**src/rtl/button_updown_counter.sv**
```systemverilog
// -----------------------------------------------------------------------------
// button_updown_counter
//
// Purpose:
//   Two raw, bouncing, active-low pushbuttons drive a 4-bit modulo-16 counter.
//   Each button is synchronized (2 flops) and debounced by its own FSM
//   (IDLE -> CHK_PRESS -> HELD -> CHK_REL). One accepted press is one event.
//   An up event adds 1 and a down event subtracts 1. Events on both buttons
//   in the same cycle cancel. The count is shown inverted on active-low LEDs.
//
// Configuration:
//   AUTO_REPEAT_EN - when defined, a button held in HELD for RPT_DELAY cycles
//                    emits a repeat event, then one every RPT_PERIOD cycles.
//                    When undefined, no repeat hardware is built.
//
// Parameters:
//   DEB_CYCLES  - cycles a level must be stable before it is accepted
//   RPT_DELAY   - held cycles before the first auto-repeat event
//   RPT_PERIOD  - cycles between later auto-repeat events
//
// Ports:
//   CLK     in   kit clock, rising edge
//   RST     in   asynchronous active-high reset
//   BTN_UP  in   raw count-up button, active low
//   BTN_DN  in   raw count-down button, active low
//   LED     out  [3:0] ~count, for active-low LEDs
//   EVT     out  one-cycle pulse in the cycle the count register changed
// -----------------------------------------------------------------------------

// -----------------------------------------------------------------------------
// button_debounce_fsm
//
// Purpose:
//   Synchronizer plus debounce FSM for one active-low button. evt_o is a
//   combinational one-cycle pulse, high in the cycle before the FSM enters
//   HELD (and, with AUTO_REPEAT_EN, on each repeat tick while held).
//
// Ports:
//   clk_i     in   clock
//   rst_i     in   asynchronous active-high reset
//   btn_n_i   in   raw active-low button
//   evt_o     out  press / repeat event pulse
// -----------------------------------------------------------------------------
module button_debounce_fsm #(
    parameter int unsigned DEB_CYCLES = 2000
`ifdef AUTO_REPEAT_EN
    ,
    parameter int unsigned RPT_DELAY  = 100000,
    parameter int unsigned RPT_PERIOD = 25000
`endif
) (
    input  logic clk_i,
    input  logic rst_i,
    input  logic btn_n_i,
    output logic evt_o
);

    localparam int unsigned DW = (DEB_CYCLES > 1) ? $clog2(DEB_CYCLES + 1) : 1;

    typedef enum logic [1:0] {
        IDLE,
        CHK_PRESS,
        HELD,
        CHK_REL
    } state_t;

    logic [1:0]    sync_q;
    logic          btn_s;
    state_t        state_q, state_d;
    logic [DW-1:0] cnt_q, cnt_d;

    // Synchronizer flops reset to 1 so a reset looks like a released button.
    always_ff @(posedge clk_i or posedge rst_i) begin
        if (rst_i) begin
            sync_q <= '1;
        end else begin
            sync_q <= {sync_q[0], btn_n_i};
        end
    end

    assign btn_s = sync_q[1];

`ifdef AUTO_REPEAT_EN
    localparam int unsigned RMAX = (RPT_DELAY > RPT_PERIOD) ? RPT_DELAY : RPT_PERIOD;
    localparam int unsigned RW   = (RMAX > 1) ? $clog2(RMAX + 1) : 1;

    logic [RW-1:0] rpt_q, rpt_d;
    // Set once the initial RPT_DELAY has elapsed; later ticks use RPT_PERIOD.
    logic          rpt_armed_q, rpt_armed_d;

    always_ff @(posedge clk_i or posedge rst_i) begin
        if (rst_i) begin
            rpt_q       <= '0;
            rpt_armed_q <= 1'b0;
        end else begin
            rpt_q       <= rpt_d;
            rpt_armed_q <= rpt_armed_d;
        end
    end
`endif

    always_ff @(posedge clk_i or posedge rst_i) begin
        if (rst_i) begin
            state_q <= IDLE;
            cnt_q   <= '0;
        end else begin
            state_q <= state_d;
            cnt_q   <= cnt_d;
        end
    end

    always_comb begin
        state_d = state_q;
        cnt_d   = cnt_q;
        evt_o   = 1'b0;
`ifdef AUTO_REPEAT_EN
        // Repeat timer is cleared on every cycle not spent held in HELD,
        // so it restarts from zero on each entry to HELD.
        rpt_d       = '0;
        rpt_armed_d = 1'b0;
`endif
        unique case (state_q)
            IDLE: begin
                cnt_d = '0;
                if (!btn_s) begin
                    state_d = CHK_PRESS;
                end
            end

            CHK_PRESS: begin
                if (btn_s) begin
                    state_d = IDLE;
                    cnt_d   = '0;
                end else if (cnt_q == DW'(DEB_CYCLES - 1)) begin
                    state_d = HELD;
                    cnt_d   = '0;
                    evt_o   = 1'b1;
                end else begin
                    cnt_d = cnt_q + DW'(1);
                end
            end

            HELD: begin
                if (btn_s) begin
                    state_d = CHK_REL;
                    cnt_d   = '0;
                end else begin
`ifdef AUTO_REPEAT_EN
                    if (!rpt_armed_q) begin
                        if (rpt_q == RW'(RPT_DELAY - 1)) begin
                            evt_o       = 1'b1;
                            rpt_d       = '0;
                            rpt_armed_d = 1'b1;
                        end else begin
                            rpt_d       = rpt_q + RW'(1);
                            rpt_armed_d = 1'b0;
                        end
                    end else begin
                        rpt_armed_d = 1'b1;
                        if (rpt_q == RW'(RPT_PERIOD - 1)) begin
                            evt_o = 1'b1;
                            rpt_d = '0;
                        end else begin
                            rpt_d = rpt_q + RW'(1);
                        end
                    end
`endif
                end
            end

            CHK_REL: begin
                if (!btn_s) begin
                    // Release bounce: back to HELD, no new event.
                    state_d = HELD;
                    cnt_d   = '0;
                end else if (cnt_q == DW'(DEB_CYCLES - 1)) begin
                    state_d = IDLE;
                    cnt_d   = '0;
                end else begin
                    cnt_d = cnt_q + DW'(1);
                end
            end

            default: begin
                state_d = IDLE;
                cnt_d   = '0;
            end
        endcase
    end

endmodule

module button_updown_counter #(
    parameter int unsigned DEB_CYCLES = 2000,
    parameter int unsigned RPT_DELAY  = 100000,
    parameter int unsigned RPT_PERIOD = 25000
) (
    input  logic       CLK,
    input  logic       RST,
    input  logic       BTN_UP,
    input  logic       BTN_DN,
    output logic [3:0] LED,
    output logic       EVT
);

    // Reject nonsensical timing parameters at elaboration.
    if (DEB_CYCLES < 1 || RPT_DELAY < 1 || RPT_PERIOD < 1) begin : g_bad_params
        $error("button_updown_counter: timing parameters must be >= 1");
    end

    logic       up_evt;
    logic       dn_evt;
    logic [3:0] count_q, count_d;
    logic       evt_q, evt_d;

`ifdef AUTO_REPEAT_EN
    button_debounce_fsm #(
        .DEB_CYCLES (DEB_CYCLES),
        .RPT_DELAY  (RPT_DELAY),
        .RPT_PERIOD (RPT_PERIOD)
    ) u_deb_up (
        .clk_i   (CLK),
        .rst_i   (RST),
        .btn_n_i (BTN_UP),
        .evt_o   (up_evt)
    );

    button_debounce_fsm #(
        .DEB_CYCLES (DEB_CYCLES),
        .RPT_DELAY  (RPT_DELAY),
        .RPT_PERIOD (RPT_PERIOD)
    ) u_deb_dn (
        .clk_i   (CLK),
        .rst_i   (RST),
        .btn_n_i (BTN_DN),
        .evt_o   (dn_evt)
    );
`else
    button_debounce_fsm #(
        .DEB_CYCLES (DEB_CYCLES)
    ) u_deb_up (
        .clk_i   (CLK),
        .rst_i   (RST),
        .btn_n_i (BTN_UP),
        .evt_o   (up_evt)
    );

    button_debounce_fsm #(
        .DEB_CYCLES (DEB_CYCLES)
    ) u_deb_dn (
        .clk_i   (CLK),
        .rst_i   (RST),
        .btn_n_i (BTN_DN),
        .evt_o   (dn_evt)
    );
`endif

    // Exactly one event changes the count; simultaneous events cancel.
    always_comb begin
        count_d = count_q;
        evt_d   = 1'b0;
        if (up_evt && !dn_evt) begin
            count_d = count_q + 4'd1;
            evt_d   = 1'b1;
        end else if (dn_evt && !up_evt) begin
            count_d = count_q - 4'd1;
            evt_d   = 1'b1;
        end
    end

    always_ff @(posedge CLK or posedge RST) begin
        if (RST) begin
            count_q <= '0;
            evt_q   <= 1'b0;
        end else begin
            count_q <= count_d;
            evt_q   <= evt_d;
        end
    end

    assign LED = ~count_q;
    assign EVT = evt_q;

endmodule

```
**config.mk**
```make
export PLATFORM = ihp-sg13g2
export DESIGN_NAME = button_updown_counter
export DESIGN_NICKNAME = d
export VERILOG_FILES = /design/src/rtl/button_updown_counter.sv
export SDC_FILE = /design/constraint.sdc
export NUM_CORES = 1
export LEC_CHECK = 0
export ABC_AREA = 1
export BUFFER_PORTS_ARGS = -buffer_cell sg13g2_buf_4
export CORE_UTILIZATION = 24
export CTS_CLUSTER_DIAMETER = 30
export DETAILED_ROUTE_END_ITERATION = 8
export GPL_ROUTABILITY_DRIVEN = 0
export PLACE_DENSITY = 0.39
export SETUP_SLACK_MARGIN = 0.05
export SYNTH_ARGS = -nofsm -noshare
export SYNTH_HDL_FRONTEND = slang
export SYNTH_SLANG_ARGS = --single-unit
```
**constraint.sdc**
```tcl
create_clock -name CLK -period 1.09 [get_ports CLK]
set_input_delay 0.2725 -clock CLK [delete_from_list [all_inputs] [get_ports CLK]]
set_output_delay 0.2725 -clock CLK [all_outputs]
set_load 0.05 [all_outputs]
```
==> reports/results.tsv <==
metric	value	unit
initial core utilization	25.2	%
DRT Pass-1 Iters	4	
grt Metal4 use	0.103	%
Buf/Inv on CP	1	
Vias	1556	
register area share after synthesis	54.5	%
Critical Path Start	u_deb_up.cnt_q[9]	
routed wl Metal3	2.55	mm
GR Util Metal3	6.33	%
Area Overhead vs Synth	34.9	%
fin util	34.0	%
CTS tree	done	
WL final	5.55	mm
Top Family by Delay on Critical Path	simple AND/OR/NAND/NOR gates	
Post-Syn Area	3140	µm²
syn avg cell area	14.8	µm²
fraction of layout instances using a drive strength above 1	31.3	%
Metal2 Routed Length	2.96	mm
period utilisation layout	109	%
I/O pin count	9	
status	finished, violations left	
hpwl dp	4.03	mm
crit-path cells	nand2_2 -> nor2_2 -> nand3_1 -> nor3_2 -> nand3_1 -> a21oi_2 -> inv_2 -> o21ai_1 -> xnor2_1	
Synth Warn #	1	
Peak supply drop	0.00406	V
vias in the first global route	1675	
crit-path max FO	3	
number of remaining DRC errors	0	
busiest layer in global routing	Metal2	
Root Driver	buf_4	
Top FF cell, synth	dfrbpq_1	
DRT antenna net count	0	
Worst-Margin Slew	229	ps
die footprint	22300	µm²
number of nets in the layout	308	
GRT overflow	0	
CTS Buf Count	9	
Yosys cell types	23	
largest net degree at the start of global routing	9	
core area	12500	µm²
Crit-path slowest cell	dfrbpq_1	
WL Metal4	37	µm
clock buffer depth	2	
syn nets	216	
Die Wd	149	µm
H-tree depth	3	
max-fanout violation count	0	
port bufs	8	
hold slack	170	ps
Max Cap Viol	0	
first-pass GRT wire length	9.38	mm
initial antenna violation count	0	
post-DR wirelength/cell	18.1	µm
RSZ-0062 raised after global routing	yes	
Pleak	0.525	µW
cts hold-fix bufs	0	
Worst Skew	4.28	ps
Setup CP Type	register to register	
worst r2r src	u_deb_up.cnt_q[9]	
placed cells	279	
Hold Crit Start	BTN_UP	
CP startpoint kind	register	
Core Rows	29	
Post-Syn Instances	212	
WP data required	1190	ps
clock latency on the worst-skew pair	220	ps
tap cells	0	
most used cell, CP	nand3_1	
pwr dens	621	nW/µm²
Non-Filler Instances	307	
Via density	5.07	
GRT Total Usage	3.74	%
TNS Setup	-277	ps
pre-CTS setup slack	-132	ps
diode count	0	
failing checks	setup timing	
clk sink count	35	
Slew Viols, Final	0	
CP arrival	1290	ps
die height	149	µm
Critical Path Sink Type	register	
most common cell after layout, fill and taps aside	buf_1	
f_max	839	MHz
Setup Viol. Count Final	5	
slowest cell delay on critical path	190	ps
Final min period	1190	ps
max_slew headroom	90.9	%
initial DRC count	65	
most frequent cells in the layout	buf_1 (61), inv_1 (36), dfrbpq_1 (27)	
Final Hold Fails	0	
hold crit path type	input pin to register	
Metal2 usage	8.78	%
FF+latch count, synth	35	
worst setup margin	-102	ps
CTS clk-pin slew, worst paths	40	ps
## kinds of logic after synthesis
family / count (synthesis) / share of synthesized area, %
and+or+nand+nor: 107 / 28.0
buffers and inverters: 41 / 7.21
DFF: 35 / 54.5
AOI/OAI and AO/OA: 21 / 6.52
xor gates and xnor gates: 8 / 3.69
## Yosys cell counts, types with 2 or more instances
master,instances,area (µm²)
a21oi_1,13,118
a22oi_1,3,32.5
dfrbpq_1,35,1710
inv_1,39,212
nand2_1,23,167
nand2_2,2,21.8
nand2b_1,2,18.1
nand3_1,8,72.6
nand4_1,2,21.8
nor2_1,40,290
nor2b_1,4,36.3
nor3_1,21,191
o21ai_1,3,27.2
xnor2_1,8,116
## report_power, final
part | internal [µW] | switching, µW | total (µW)
sequential | 1820 | 27.3 | 1840
combinational | 69.7 | 93.5 | 163
clock | 316 | 310 | 626
## path summary, 6_finish.rpt
path | to | slack [ps] | cells after the start
max in group asynchronous | u_deb_dn.state_q[0] | 470 | 3
min in group asynchronous | u_deb_up.cnt_q[6] | 320 | 2
worst min-delay path | u_deb_up.sync_q[0] | 170 | 2
worst min register to register | u_deb_up.sync_q[1] | 190 | 0
worst max-delay path | count_q[2] | -100 | 9
worst max register to register | count_q[2] | -100 | 9
## what timing repair did
action                     in CTS  in global routing
pin swaps                       9                 20
setup buffers                   9                 42
resized for setup              25                 43
setup endpoints to repair      12                 27
## flip-flops by register name, indices dropped and copies added (netlist names)
name              cells
count_q               4
u_deb_up.cnt_q       11
u_deb_up.sync_q       2
EVT                   1
u_deb_dn.sync_q       2
u_deb_dn.cnt_q       11
u_deb_up.state_q      2
u_deb_dn.state_q      2
## routing by layer
| metal | share of wire (%) | up-vias |
|---|---|---|
| Metal1 | - | 882 |
| Metal2 | 53 | 659 |
| Metal3 | 46 | 15 |
| Metal4 | 0.67 | 0 |
| Metal5 | 0 | - |
## stage by stage
stage	power, µW	cell area, µm²
after floorplan	1930	3160
after global placement	1990	3720
after detailed placement	1990	3720
after CTS	2650	4040
after global routing	2760	4240
final	2630	4240
## area by class of cell
| type | count | area [µm²] |
|---|---|---|
| clock buffer | 9 | 131 |
| clock inverter | 5 | 27.2 |
| fill | 855 | 8230 |
| inverter | 40 | 238 |
| multi-input combinational | 136 | 1420 |
| sequential | 35 | 1730 |
| timing repair buffer | 82 | 697 |
## worst register-to-register path, stage by stage (launching register included)
cell and delay [ps]:
dfrbpq_1 190, nand2_2 80, nor2_2 60, nand3_1 120
nor3_2 140, nand3_1 130, a21oi_2 100, inv_2 40
o21ai_1 100, xnor2_1 100
Power figures use the tool's default switching activity.
